File: src/rtl/seq_alu_if.sv
// Request/response bundle for seq_alu: operand request with valid/ready in,
// registered result with valid/ready out.
interface seq_alu_if #(
  parameter int WIDTH = 32
);
  logic             in_valid;
  logic             in_ready;
  logic [WIDTH-1:0] a;
  logic [WIDTH-1:0] b;
  logic [2:0]       alucontrol;
  logic             sra;
  logic             out_valid;
  logic             out_ready;
  logic [WIDTH-1:0] result;
  logic             zero;

  modport master (
    output in_valid, a, b, alucontrol, sra, out_ready,
    input  in_ready, out_valid, result, zero
  );

  modport slave (
    input  in_valid, a, b, alucontrol, sra, out_ready,
    output in_ready, out_valid, result, zero
  );
endinterface

File: src/rtl/seq_alu.sv
// Multi-cycle ALU: logic/arithmetic ops finish on the accept edge, shifts
// advance one bit per cycle in place inside the result register.
module seq_alu #(
  parameter int WIDTH = 32
) (
  input  logic      clk,
  input  logic      reset,
  seq_alu_if.slave  bus
);
  localparam int SHW = $clog2(WIDTH);

  localparam logic [2:0] ALU_ADD = 3'b000;
  localparam logic [2:0] ALU_SUB = 3'b001;
  localparam logic [2:0] ALU_SL  = 3'b010;
  localparam logic [2:0] ALU_SLT = 3'b011;
  localparam logic [2:0] ALU_XOR = 3'b100;
  localparam logic [2:0] ALU_SR  = 3'b101;
  localparam logic [2:0] ALU_OR  = 3'b110;
  localparam logic [2:0] ALU_AND = 3'b111;

  typedef enum logic [1:0] {IDLE, SHIFT, DONE} state_t;

  state_t           state_reg, state_next;
  logic [WIDTH-1:0] result_reg, result_next;
  logic [SHW-1:0]   cnt_reg, cnt_next;
  logic             left_reg, left_next;
  logic             arith_reg, arith_next;

  logic [WIDTH-1:0] alu_out;
  logic [SHW-1:0]   shamt;
  logic             is_shift;
  logic             fill_bit;

  assign shamt    = bus.b[SHW-1:0];
  assign is_shift = (bus.alucontrol == ALU_SL) || (bus.alucontrol == ALU_SR);
  assign fill_bit = arith_reg & result_reg[WIDTH-1];

  // Shift ops load the unshifted operand; the SHIFT state does the rest.
  always_comb begin
    alu_out = bus.a;
    case (bus.alucontrol)
      ALU_ADD: alu_out = bus.a + bus.b;
      ALU_SUB: alu_out = bus.a - bus.b;
      ALU_SLT: alu_out = {{(WIDTH-1){1'b0}}, ($signed(bus.a) < $signed(bus.b))};
      ALU_XOR: alu_out = bus.a ^ bus.b;
      ALU_OR:  alu_out = bus.a | bus.b;
      ALU_AND: alu_out = bus.a & bus.b;
      default: alu_out = bus.a;
    endcase
  end

  always_ff @(posedge clk or posedge reset) begin
    if (reset) begin
      state_reg  <= IDLE;
      result_reg <= '0;
      cnt_reg    <= '0;
      left_reg   <= 1'b0;
      arith_reg  <= 1'b0;
    end else begin
      state_reg  <= state_next;
      result_reg <= result_next;
      cnt_reg    <= cnt_next;
      left_reg   <= left_next;
      arith_reg  <= arith_next;
    end
  end

  always_comb begin
    state_next  = state_reg;
    result_next = result_reg;
    cnt_next    = cnt_reg;
    left_next   = left_reg;
    arith_next  = arith_reg;

    case (state_reg)
      IDLE: begin
        if (bus.in_valid) begin
          result_next = alu_out;
          left_next   = (bus.alucontrol == ALU_SL);
          arith_next  = bus.sra;
          if (is_shift && (shamt != '0)) begin
            cnt_next   = shamt;
            state_next = SHIFT;
          end else begin
            state_next = DONE;
          end
        end
      end
      SHIFT: begin
        if (left_reg)
          result_next = {result_reg[WIDTH-2:0], 1'b0};
        else
          result_next = {fill_bit, result_reg[WIDTH-1:1]};
        cnt_next = cnt_reg - SHW'(1);
        // Leaving on cnt == 1 lands out_valid exactly shamt edges after accept.
        if (cnt_reg == SHW'(1))
          state_next = DONE;
      end
      DONE: begin
        if (bus.out_ready)
          state_next = IDLE;
      end
      default: state_next = IDLE;
    endcase
  end

  assign bus.in_ready  = (state_reg == IDLE);
  assign bus.out_valid = (state_reg == DONE);
  assign bus.result    = result_reg;
  assign bus.zero      = (result_reg == '0);
endmodule
File: src/flat_wrapper.sv
// flat-port wrapper written by rule: the top's interface ports become plain ports
module seq_alu_flat 
#(
  parameter int WIDTH = 32
)
  (clk, reset, bus_in_valid, bus_a, bus_b, bus_alucontrol, bus_sra, bus_out_ready, bus_in_ready, bus_out_valid, bus_result, bus_zero);
  seq_alu_if #(.WIDTH(WIDTH)) bus_i ();
  input  logic clk;
  input  logic reset;
  input wire logic [$bits(bus_i.in_valid)-1:0] bus_in_valid;
  input wire logic [$bits(bus_i.a)-1:0] bus_a;
  input wire logic [$bits(bus_i.b)-1:0] bus_b;
  input wire logic [$bits(bus_i.alucontrol)-1:0] bus_alucontrol;
  input wire logic [$bits(bus_i.sra)-1:0] bus_sra;
  input wire logic [$bits(bus_i.out_ready)-1:0] bus_out_ready;
  output wire logic [$bits(bus_i.in_ready)-1:0] bus_in_ready;
  output wire logic [$bits(bus_i.out_valid)-1:0] bus_out_valid;
  output wire logic [$bits(bus_i.result)-1:0] bus_result;
  output wire logic [$bits(bus_i.zero)-1:0] bus_zero;
  assign bus_i.in_valid = bus_in_valid;
  assign bus_i.a = bus_a;
  assign bus_i.b = bus_b;
  assign bus_i.alucontrol = bus_alucontrol;
  assign bus_i.sra = bus_sra;
  assign bus_i.out_ready = bus_out_ready;
  assign bus_in_ready = bus_i.in_ready;
  assign bus_out_valid = bus_i.out_valid;
  assign bus_result = bus_i.result;
  assign bus_zero = bus_i.zero;
  seq_alu #(.WIDTH(WIDTH)) u_core (.clk(clk), .reset(reset), .bus(bus_i));
endmodule
File: config.mk
export PLATFORM = ihp-sg13g2
export DESIGN_NAME = seq_alu_flat
export DESIGN_NICKNAME = d
export VERILOG_FILES = /design/src/rtl/seq_alu_if.sv /design/src/rtl/seq_alu.sv /design/src/flat_wrapper.sv
export SDC_FILE = /design/constraint.sdc
export NUM_CORES = 1
export LEC_CHECK = 0
export BUFFER_PORTS_ARGS = -buffer_cell sg13g2_buf_2
export CORE_UTILIZATION = 56
export CTS_BUF_LIST = sg13g2_buf_16
export DETAILED_ROUTE_END_ITERATION = 16
export GPL_TIMING_DRIVEN = 0
export HOLD_SLACK_MARGIN = 0.12
export PLACE_DENSITY = 0.77
export SLEW_MARGIN = 20
export SYNTH_ARGS = -nofsm -noshare
export SYNTH_HDL_FRONTEND = slang
export SYNTH_SLANG_ARGS = --single-unit
File: constraint.sdc
create_clock -name clk -period 2 [get_ports clk]
set_input_delay 0.4 -clock clk [delete_from_list [all_inputs] [get_ports clk]]
set_output_delay 0.4 -clock clk [all_outputs]
set_load 0.03 [all_outputs]
==> metrics.md, run 1 <==
| Metric | Value |
|---|---|
| Outcome | finished with violations |
| Failing checks | setup timing |
| Share of layout cells above drive strength 1 | 0.1961 |
| Core area | 0.02337 sq mm |
| Setup WS post-layout | -529.1 ps |
| Hold depth | 2 |
| Rows | 40 |
| CTS max path bufs | 2 |
| Nature of the critical path endpoint | flop |
| Worst EP required | slightly above 2000 ps |
| Metal2 WL | 20.25 mm |
| CTS root buffer | buf_16 |
| Register area | between 0.002 and 0.0025 sq mm |
| TritonCTS buffer count | 9 |
| First-pass GRT wire length | between 60 and 70 mm |
| Tap cells | 0 |
| Slew margin rel. | 0.8264 |
| WL per Instance | 31.61 um |
| Worst-Skew Late Latency | approximately 160 ps |
| H-Tree Depth | 3 |
| Metal3 usage | 0.2509 |
| Routed via count | 11,110 |
| Num ports | 107 |
| Cells after Synth | 1,232 |
| Crit path to | u_core.bus.result[22] |
| Max-slew violations | 0 |
| Vias in the first global route | 9,649 |
| Drt drc | 0 |
| Sequential share of the synthesized area | 0.1494 |
| Netlist cell types | 37 |
| Max FFs per register | 32 |
| R2r startpoint | u_core.state_reg[0] |
| Sink Count | 41 |
| Post-DRT Antenna Nets | 0 |
| Clk slew on worst S/H paths | ~20 ps |
| DP Cell Count | 1,387 |
| Die height | between 150 and 200 um |
| Syn_area_per_cell | 10.91 sq um |
| Placement Cell Area | 0.01492 sq mm |
| Total gr overflow | 0 |
| Fillers | approximately 1,100 |
| Die ar. | ~0.036 sq mm |
| Ant. Diodes | 0 |
| MaxCap Viol Count | 0 |
| Worst endpoint data arrival time | 2570 ps |
| Peak supply drop | around 7.3 mV |
| R2R cell count | 10 |
| Hold/Removal Path Class | flop to flop |
| F_max | 0.3954 GHz |
| Pwr Density | approximately 350 mW/mm^2 |
| Fin util | 0.7549 |
| Pin count of the biggest net entering global routing | 9 |
| Post-Layout Inst Area | 0.01764 sq mm |
| Min Tclk post-route | 2529 ps |
| Antenna violations before repair | 0 |
| Worst Skew | 5.061 ps |
| Drt pass-1 iters | 5 |
| Max-fanout violation count | 0 |
| Buffers on Ports | 59 |
| Final nets | 1,592 |
| Area leader, netlist | dfrbpq_1 |
| Metal4 WL post-DR | 7.646 mm |
| Startpoint class of the critical path | primary input |
| Pwr Total | about 6200 uW |
| Seq cells post-synth | 41 |
| R2R Setup Slk | 100 ps |
| Worst slew pin tran | 435.3 ps |
| GPL Wtd Cong | about 0.53 |
| Metal4 Track Usage GR | 0.02632 |
| Initial Util | 0.5752 |
| Final Setup Violations | 27 |
| RSZ-0062 raised after global routing | yes |
| Gr busiest metal | Metal2 |
| Part of the cycle the worst path needs | 1.265 |
| Final hold vios | 0 |
| Area share of the largest cell type after synthesis | 0.1494 |
| Crit path max fanout | 8 |
| Syn_nets | 1,304 |
| Vias per cell | around 7.3 |
| Hold buffer count at cts | 0 |
| Metal3 wire length | between 15 and 20 mm |
| GRT Metal2 Usage | 0.4062 |
| Layout area overhead | 31.23% |
| Setup TNS | -9353 ps |
| Multi-input logic area | 0.01036 sq mm |
| Yosys Warn Count | 1 |
| Lkg Pwr | roughly 0.49 uW |
| Crit Path Class | primary input to flop |
| WL final | approximately 48 mm |
| TritonCTS clock tree | built |
| Post-Syn Area | 0.01344 sq mm |
| Reg2reg end | u_core.bus.result[28] |
| GRT Util Overall | 0.1659 |
| Worst Setup SP | bus_a[10] |
| Die W | 189.9 um |
| DR iter-0 viols | between 1,000 and 1,500 |
| Post-DP HPWL | 35.33 mm |
| Largest cells by area after synthesis | dfrbpq_1 15%, o21ai_1 10%, a21oi_1 8.6% |
| Final Instance Count excl. Fillers | 1,525 |
how the worst min path moves through the flow:
stage	slack, ps	from	end
3_5_place_dp	300	u_core.arith_reg	u_core.arith_reg
2_1_floorplan	280	u_core.cnt_reg[4]	u_core.cnt_reg[4]
6_report	310	u_core.arith_reg	u_core.arith_reg
4_1_cts	310	u_core.arith_reg	u_core.arith_reg
5_1_grt	340	u_core.arith_reg	u_core.arith_reg
3_3_place_gp	300	u_core.arith_reg	u_core.arith_reg
placed cells by master (no fill, tap or decap), drive strengths merged, types with 24 or more instances in the layout:
cell type and count:
a21o 38, nor2b 42, dfrbpq 41, nor3 35, a21oi 130, nor2 115, nand2 124, xnor2 31
nand3 48, a22oi 42, or2 25, inv 62, and2 25, a221oi 50, o21ai 155, mux2 24
buf 409, nand2b 57
cells in the mapped netlist:
| cell type | count |
|---|---|
| or2_1 | 25 |
| nor4_2 | 4 |
| and4_1 | 1 |
| a221oi_1 | 50 |
| nor2_1 | 114 |
| nor2b_1 | 42 |
| or4_1 | 7 |
| buf_4 | 9 |
| nand2b_2 | 1 |
| a22oi_1 | 42 |
| xor2_1 | 11 |
| nand3_1 | 48 |
| inv_1 | 54 |
| buf_1 | 77 |
| a21o_2 | 2 |
| a21o_1 | 36 |
| buf_8 | 10 |
| inv_2 | 1 |
| or3_1 | 6 |
| xnor2_1 | 31 |
| nand2_1 | 122 |
| dfrbpq_1 | 41 |
| a21oi_1 | 127 |
| buf_2 | 27 |
| and2_1 | 25 |
| nand2_2 | 2 |
| nand2b_1 | 56 |
| nor2_2 | 1 |
| o21ai_1 | 155 |
| nor4_1 | 18 |
| nor3_2 | 3 |
| nand3b_1 | 4 |
| a21oi_2 | 3 |
| nor3_1 | 32 |
| and3_1 | 8 |
| mux2_1 | 24 |
| nand4_1 | 13 |
where the power goes:
group	switching (uW)	internal, uW
Sequential	313	1650
Combinational	1990	1320
Clock	290	664
Total	2590	3630
per-stage QoR:
stage          hold slack [ps]  setup slack, ps
3_3_place_gp             297.3           -914.5
5_1_grt                  336.8           -616.2
4_1_cts                  309.4           -404.9
6_report                 310.2           -529.1
2_1_floorplan            280.3           -64.83
3_5_place_dp             302.2            -1610
layer usage:
metal,share of wire,vias to the layer above
Metal5,0.0079,-
Metal4,0.16,68
Metal3,0.41,989
Metal2,0.42,5094
Metal1,-,4959
kinds of logic after synthesis:
| logic type | after synthesis | share of synthesized area |
|---|---|---|
| AND/OR/NAND/NOR | 532 | 0.3457 |
| AO/OA/AOI/OAI | 415 | 0.3176 |
| XOR/XNOR | 42 | 0.04536 |
| multiplexers | 24 | 0.03240 |
| flip-flops | 41 | 0.1494 |
| buffers and inverters | 178 | 0.1095 |
worst max-delay path, cell delays in order:
cell and delay [ps]:
buf_2 60, buf_4 80, buf_8 80, and3_1 100, a21oi_1 130, a21oi_2 130
or4_1 180, o21ai_1 200, buf_1 120, nor2_1 40, a21o_1 140, o21ai_1 170
and2_1 170, buf_1 100, a221oi_1 80, or4_1 220, a21o_1 120, nand3_1 40
final cells by class:
type,count,area share
buffer,122,0.08917
multi-input combinational,1013,0.5872
sequential,41,0.1139
clock buffer,9,0.02314
timing repair buffer,278,0.1668
clock inverter,7,0.002160
inverter,55,0.01769
repair_timing:
item                                   CTS  global route
pin swaps                               82           116
gates resized for setup                149            96
setup endpoints to repair               38            34
endpoints found under the hold margin    0             0
setup buffers                           89            86
Note: power is estimated with default switching activity, not from simulation.
==> run 2: changes to the inputs <==
--- a/config.mk
+++ b/config.mk
@@ -6,6 +6,8 @@
 export NUM_CORES = 1
 export LEC_CHECK = 0
 export BUFFER_PORTS_ARGS = -buffer_cell sg13g2_buf_2
+export CORE_ASPECT_RATIO = 1.25
+export CORE_MARGIN = 30
 export CORE_UTILIZATION = 56
 export CTS_BUF_LIST = sg13g2_buf_16
 export DETAILED_ROUTE_END_ITERATION = 16
@@ -16,3 +18,4 @@
 export SYNTH_ARGS = -nofsm -noshare
 export SYNTH_HDL_FRONTEND = slang
 export SYNTH_SLANG_ARGS = --single-unit
+export TNS_END_PERCENT = 20
==> run 2 against run 1 <==
Net effect:
- cell count is 4.4% lower
- non-clock buffer count is 67 lower
- the flow still finishes with violations (setup timing)
- utilization is 5.2 points lower
- cell area is 6.3% lower
- total power is 3.8% lower
- setup slack better by 45 ps
- critical endpoint is now u_core.bus.result[24]
- routed wire length is 8.1% lower
- combinational power is 6% lower
- register-to-register slack hardly changed
- count of clock-buffer cells in the layout stayed put
- via count is 6.7% lower
- first-iteration DRC count is 19% lower
==> metrics.md, run 2 (same netlist as run 1, synthesis figures left out) <==
| Metric | Value |
|---|---|
| Part of the cycle the worst path needs | 1.242 |
| Die ar. | roughly 0.046 sq mm |
| Setup WS post-layout | -484.5 ps |
| Crit path top cell by count | o21ai_1 |
| Layout area overhead | 23.03% |
| Drt pass-1 iters | 5 |
| Share of layout cells above drive strength 1 | 0.1701 |
| Register area | roughly 0.002 sq mm |
| Worst path top cell family by delay | compound AO/OA/AOI/OAI gates |
| Total gr overflow | 0 |
| Worst-Skew Late Latency | around 160 ps |
| Die W | ~200 um |
| Fillers | 1,237 |
| MaxCap Viol Count | 0 |
| CP max stage delay | 290 ps |
| Ant. Diodes | 0 |
| Max FFs per register | 32 |
| Final hold vios | 0 |
| Max-slew violations | 0 |
| Core area | 0.02351 sq mm |
| Slowest-stage cell, CP | a221oi_1 |
| TritonCTS clock tree | built |
| WL per Instance | 30.40 um |
| Initial Util | 0.5717 |
| Commonest cells after routing, fill and taps aside | 157 x buf_1, 155 x o21ai_1, 118 x nand2_1 |
| TritonCTS buffer count | 9 |
| CTS max path bufs | 2 |
| Crit Path Class | primary input to flop |
| Dpl ws | -1221 ps |
| Min Tclk post-route | 2485 ps |
| Peak supply drop | 6.422 mV |
| Crit path max fanout | 5 |
| Failing checks | setup timing |
| Outcome | finished with violations |
| Final nets | 1,525 |
| Metal3 wire length | roughly 19 mm |
| Clk slew on worst S/H paths | 20 ps |
| Worst endpoint data arrival time | 2520 ps |
| Worst EP required | 2040 ps |
| WL final | 44.32 mm |
| Drt drc | 0 |
| Routed via count | 10,370 |
| DR iter-0 viols | about 1,000 |
| Slew margin rel. | 0.8421 |
| Lkg Pwr | 0.5407 uW |
| Crit path buffers/inverters | 4 |
| Top Layer Used | Metal5 |
| CTS root buffer | buf_16 |
| Most common cell after layout, fill and taps aside | buf_1 |
| Metal4 WL post-DR | 6.450 mm |
| Multi-input logic area | 0.01020 sq mm |
| Worst slew pin tran | 395.9 ps |
| GRT Util Overall | 0.1213 |
| Tap cells | 0 |
| First-pass GRT wire length | 64.61 mm |
| Startpoint class of the critical path | primary input |
| Post-DP HPWL | 34.97 mm |
| Final Setup Violations | 29 |
| Buffers on Ports | 59 |
| Metal2 WL | 18.92 mm |
| Pwr Density | 362.1 mW/mm^2 |
| Die height | 233.2 um |
| Fin util | 0.7033 |
| CP Cell Sequence | buf_16 > buf_16 > a21oi_2 > o21ai_1 > o21ai_1 > a221oi_1 > buf_2 > a221oi_1 > nor2_1 > a21o_1 > o21ai_1 > buf_1 > a21oi_2 > o21ai_1 > mux2_1 > a221oi_1 > o21ai_1 |
| Post-DRT Antenna Nets | 0 |
| RSZ-0062 raised after global routing | yes |
| Vias in the first global route | 9,234 |
| Rows | 45 |
| Sink Count | 41 |
| Hold/Removal Path Class | flop to flop |
| Antenna violations before repair | 0 |
| Num ports | between 100 and 150 |
| Worst Skew | 3.416 ps |
| F_max | 0.4025 GHz |
| Max-fanout violation count | 0 |
| Nature of the critical path endpoint | flop |
| GPL Wtd Cong | 0.5257 |
| Pwr Total | 5988 uW |
| H-Tree Depth | 3 |
| Pin count of the biggest net entering global routing | 9 |
| Vias per cell | 7.113 |
[run 2: cell types whose count changed in the layout (fill, tap and decap cells not counted), moves of 4 or more]
cell     change
buf_2        -9
nor2_1       +7
nor4_1       +4
nand2_2      -7
buf_8       -10
nand2_1      +7
buf_1       -48
buf_16       -9
a21oi_1     +12
nor4_2       -4
buf_4        +9
a21oi_2     -12
nor2_2       -7
[run 2: final cells by class]
type / instances / area share
multi-input cells: 1013 / 0.6165
repair buffers: 210 / 0.1324
flip-flops and latches: 41 / 0.1214
plain buffers: 123 / 0.08360
clock buffers: 9 / 0.02468
inverters: 55 / 0.01909
clock inverters: 7 / 0.002304
[run 2: routing by layer]
| metal | vias to the layer above | global-route usage |
|---|---|---|
| Metal5 | - | 0 |
| Metal4 | 27 | 0.01825 |
| Metal3 | 774 | 0.1820 |
| Metal2 | 4756 | 0.2987 |
| Metal1 | 4814 | - |
[run 2: worst paths after layout]
kind                                      from               endpoint  slack [ps]  cells past startpoint
max                                   bus_b[2]  u_core.bus.result[24]        -480                     17
min                           u_core.arith_reg       u_core.arith_reg         300                      2
max reg2reg                u_core.state_reg[0]   u_core.bus.result[2]         110                     10
min reg2reg                   u_core.arith_reg       u_core.arith_reg         300                      2
max in group asynchronous                reset  u_core.bus.result[12]         990                      4
min in group asynchronous                reset    u_core.state_reg[0]         640                      3
[run 2: worst min-delay path, stage by stage (launching register included)]
cell and delay [ps]:
dfrbpq_1 160, inv_1 40, o21ai_1 60
[run 2: through the flow]
stage	area, sq um	hold WS, ps	setup TNS (ps)	instances
3_5_place_dp	14770	296.7	-32240	1387
5_1_grt	16540	318.3	-13400	1458
6_report	16540	303.8	-9771	1458
4_1_cts	15950	305.3	-7666	1437
3_3_place_gp	14070	291.9	-18470	1291
2_1_floorplan	13540	280.3	-681.2	1232
[run 2: timing repair]
item                       in CTS  in global routing
setup endpoints to repair      37                 34
setup buffers                  34                 25
pin swaps                      63                 58
gates resized for setup       111                 72
hold buffers                    0                  0
[run 2: power by group]
part	internal, uW	switching (uW)
Sequential	1650	281
Combinational	1230	1880
Clock	663	275
Total	3550	2440
==> run 3: changes to the inputs <==
--- a/config.mk
+++ b/config.mk
@@ -5,15 +5,17 @@
 export SDC_FILE = /design/constraint.sdc
 export NUM_CORES = 1
 export LEC_CHECK = 0
+export ABC_AREA = 1
 export BUFFER_PORTS_ARGS = -buffer_cell sg13g2_buf_2
 export CORE_ASPECT_RATIO = 1.25
 export CORE_MARGIN = 30
-export CORE_UTILIZATION = 56
+export CORE_UTILIZATION = 55
 export CTS_BUF_LIST = sg13g2_buf_16
 export DETAILED_ROUTE_END_ITERATION = 16
 export GPL_TIMING_DRIVEN = 0
 export HOLD_SLACK_MARGIN = 0.12
 export PLACE_DENSITY = 0.77
+export SKIP_LAST_GASP = 1
 export SLEW_MARGIN = 20
 export SYNTH_ARGS = -nofsm -noshare
 export SYNTH_HDL_FRONTEND = slang
==> run 3 against run 2 <==
Net effect:
- the flow still finishes with violations (setup timing)
- highest routed layer unchanged
- fmax down 28%
- register-to-register slack got worse by 50 ps
- critical endpoint is now u_core.bus.result[4]
- count of clock-buffer cells in the layout unchanged
- utilization increased by 6.9 points
- setup slack worse by 960 ps
- synthesized cell count down 13%
- largest power group unchanged
- sequential share of layout area up 1.4 points
- cell area decreased by 10%
- routed wire length fell by 1.2%
==> metrics.md, run 3 <==
| Metric | Value |
|---|---|
| Pin count of the biggest net entering global routing | 9 |
| Post-synthesis compound-gate area fraction | 0.2120 |
| Syn_area_per_cell | 9.990 sq um |
| Main synth FF type | dfrbpq_1 |
| Simple-gate share of the synthesized area | 0.4775 |
| Commonest cells after routing, fill and taps aside | 342 x buf_1, 185 x nand2_1, 134 x inv_1 |
| Reg2reg end | u_core.bus.result[4] |
| Yosys Warn Count | 1 |
| TritonCTS clock tree | built |
| Num ports | 107 |
| Failing checks | setup timing |
| Total gr overflow | 0 |
| Metal2 WL | 17.27 mm |
| DR iter-0 viols | between 1,000 and 1,500 |
| Netlist cell types | 29 |
| GRT Util Overall | 0.1440 |
| Slowest-stage cell, CP | o21ai_1 |
| Drt drc | 0 |
| Top cells by count, synth | 216 x nand2_1, 134 x inv_1, 117 x nor2_1 |
| CP max stage delay | approximately 200 ps |
| Post-DP HPWL | 25.80 mm |
| Die W | 184.9 um |
| Part of the cycle the worst path needs | 1.724 |
| Post-Syn Area | 0.01072 sq mm |
| Die ar. | 0.03995 sq mm |
| R2R Setup Slk | around 60 ps |
| R2R cell count | 10 |
| Syn_nets | 1,145 |
| Die height | between 200 and 250 um |
| Slew margin rel. | 0.7984 |
| H-Tree Depth | 3 |
| Outcome | finished with violations |
| Worst Skew | 1.166 ps |
| Lkg Pwr | 0.3849 uW |
| XOR/XNOR Fraction of Synth Area | 0.01625 |
| Rows | 41 |
| Final hold vios | 0 |
| Antenna violations before repair | 0 |
| Hold depth | 2 |
| WL per Instance | 28.95 um |
| Initial Util | 0.5564 |
| Core area | between 0.015 and 0.02 sq mm |
| Seq cells post-synth | 41 |
| Sequential share of the synthesized area | 0.1874 |
| GPL Wtd Cong | 0.5144 |
| Worst endpoint data arrival time | 3470 ps |
| Final Setup Violations | 32 |
| Crit path max fanout | 6 |
| Vias in the first global route | 9,635 |
| WL final | 43.77 mm |
| RSZ-0062 raised after global routing | yes |
| Hold slack | 287.2 ps |
| Cells after Synth | between 1,000 and 1,500 |
| F_max | 0.2900 GHz |
| Vias per cell | 6.808 |
| Routed via count | 10,290 |
| Max-fanout violation count | 0 |
| Drt pass-1 iters | 5 |
| First-pass GRT wire length | 66.25 mm |
| Most frequent cell after synthesis | nand2_1 |
| Sink Count | 41 |
| Worst EP required | between 2000 and 2500 ps |
| Peak supply drop | 49.40 mV |
| Hold buffer count at cts | 0 |
| Pwr Density | about 390 mW/mm^2 |
| Hold/Removal Path Class | flop to flop |
| Fin util | 0.7720 |
| CTS root buffer | buf_16 |
| Max FFs per register | 32 |
| DP Cell Count | 1,220 |
| Metal3 wire length | 15.94 mm |
| Startpoint class of the critical path | primary input |
| Tap cells | 0 |
| Crit Path Class | primary input to flop |
| TritonCTS buffer count | 9 |
| Post-DRT Antenna Nets | 0 |
| CTS max path bufs | 2 |
| Setup WS post-layout | -1448 ps |
| Final Instance Count excl. Fillers | 1,512 |
| Area leader, netlist | dfrbpq_1 |
| Beginning of the worst hold path | u_core.cnt_reg[2] |
| Ant. Diodes | 0 |
| Buffers on Ports | 104 |
| Crit path top cell by count | buf_1 |
| Worst slew pin tran | 505.6 ps |
| Multiplexer area fraction after synthesis | 0.001693 |
| Clk slew on worst S/H paths | 20 ps |
| Fillers | approximately 860 |
| Largest cells by area after synthesis | dfrbpq_1 19%, nand2_1 15%, o21ai_1 9.5% |
| Dpl ws | -1260 ps |
| Metal4 WL post-DR | 9.908 mm |
| MaxCap Viol Count | 0 |
| Min Tclk post-route | 3448 ps |
| Share of layout cells above drive strength 1 | 0.1832 |
| Area share of the largest cell type after synthesis | 0.1874 |
| Final nets | 1,579 |
| R2r startpoint | u_core.state_reg[0] |
| Layout area overhead | 38.76% |
| Endpoint, Worst Hold | u_core.cnt_reg[2] |
| Worst-Skew Late Latency | ~160 ps |
| Most common cell after layout, fill and taps aside | buf_1 |
| Nature of the critical path endpoint | flop |
| Max-slew violations | 0 |
| Main combinational cell family by area after synthesis | simple AND/OR/NAND/NOR gates |
-- run 3: changes by cell type after synthesis, sizes merged, moves of 24 or more --
cell / before / now
a21o: 38 / 9
a21oi: 130 / 82
a221oi: 50 / 14
a22oi: 42 / 18
and2: 25 / 1
buf: 123 / 38
inv: 55 / 143
nand2: 124 / 277
nand2b: 57 / 23
nand3: 48 / 108
nor2b: 42 / 10
o21ai: 155 / 112
or2: 25 / 0
-- run 3: cell type report --
class,instances,area [sq um],share of cell area
flip-flops and latches,41,2009,0.1350
multi-input cells,851,7809,0.5250
clock inverters,7,38.10,0.002562
inverters,143,821.9,0.05526
repair buffers,423,3456,0.2324
plain buffers,38,332.0,0.02232
clock buffers,9,408.2,0.02745
-- run 3: stage by stage --
step	area, sq um	total power (uW)	setup TNS [ps]
after floorplan	10750	3446	-8238
after global placement	11690	4216	-19430
after detailed placement	12000	4343	-20600
after CTS	15000	5540	-19230
after global routing	14870	6060	-36930
final	14870	5760	-34490
-- run 3: cell families after synthesis --
| family | Yosys count |
|---|---|
| flops | 41 |
| compound gates | 235 |
| simple gates | 603 |
| buf+inv | 181 |
| xor+xnor | 12 |
| mux | 1 |
-- run 3: layer usage --
metal,up-vias,GRT usage,part of all wire
Metal1,4461,-,-
Metal2,4422,0.3339,0.39
Metal3,1275,0.1874,0.36
Metal4,135,0.07630,0.23
Metal5,-,0.0006184,0.015
-- run 3: worst max-delay path by stage --
stage,from,endpoint,slack [ps],cells after the start
2_1_floorplan,bus_a[1],u_core.bus.result[31],-710,35
3_3_place_gp,bus_a[1],u_core.bus.result[29],-1240,34
3_5_place_dp,bus_a[1],u_core.bus.result[29],-1260,34
4_1_cts,bus_b[1],u_core.bus.result[15],-760,34
5_1_grt,bus_a[1],u_core.bus.result[13],-1440,36
6_report,bus_b[1],u_core.bus.result[4],-1450,39
-- run 3: worst max-delay path: cells and delay by family --
kind	cells	cell delay, ps
and+or+nand+nor	6	410
AOI/OAI and AO/OA	4	450
buffers and inverters	29	2220
-- run 3: power breakdown --
part / total (uW) / internal [uW] / switching, uW
Sequential: 1930 / 1650 / 278
Clock: 939 / 663 / 275
Combinational: 2890 / 1010 / 1890
-- run 3: what timing repair did --
action                     4_1_cts  5_1_grt
resized for setup               37       40
setup buffers                  320       24
pin swaps                       19       33
setup endpoints to repair       27       32
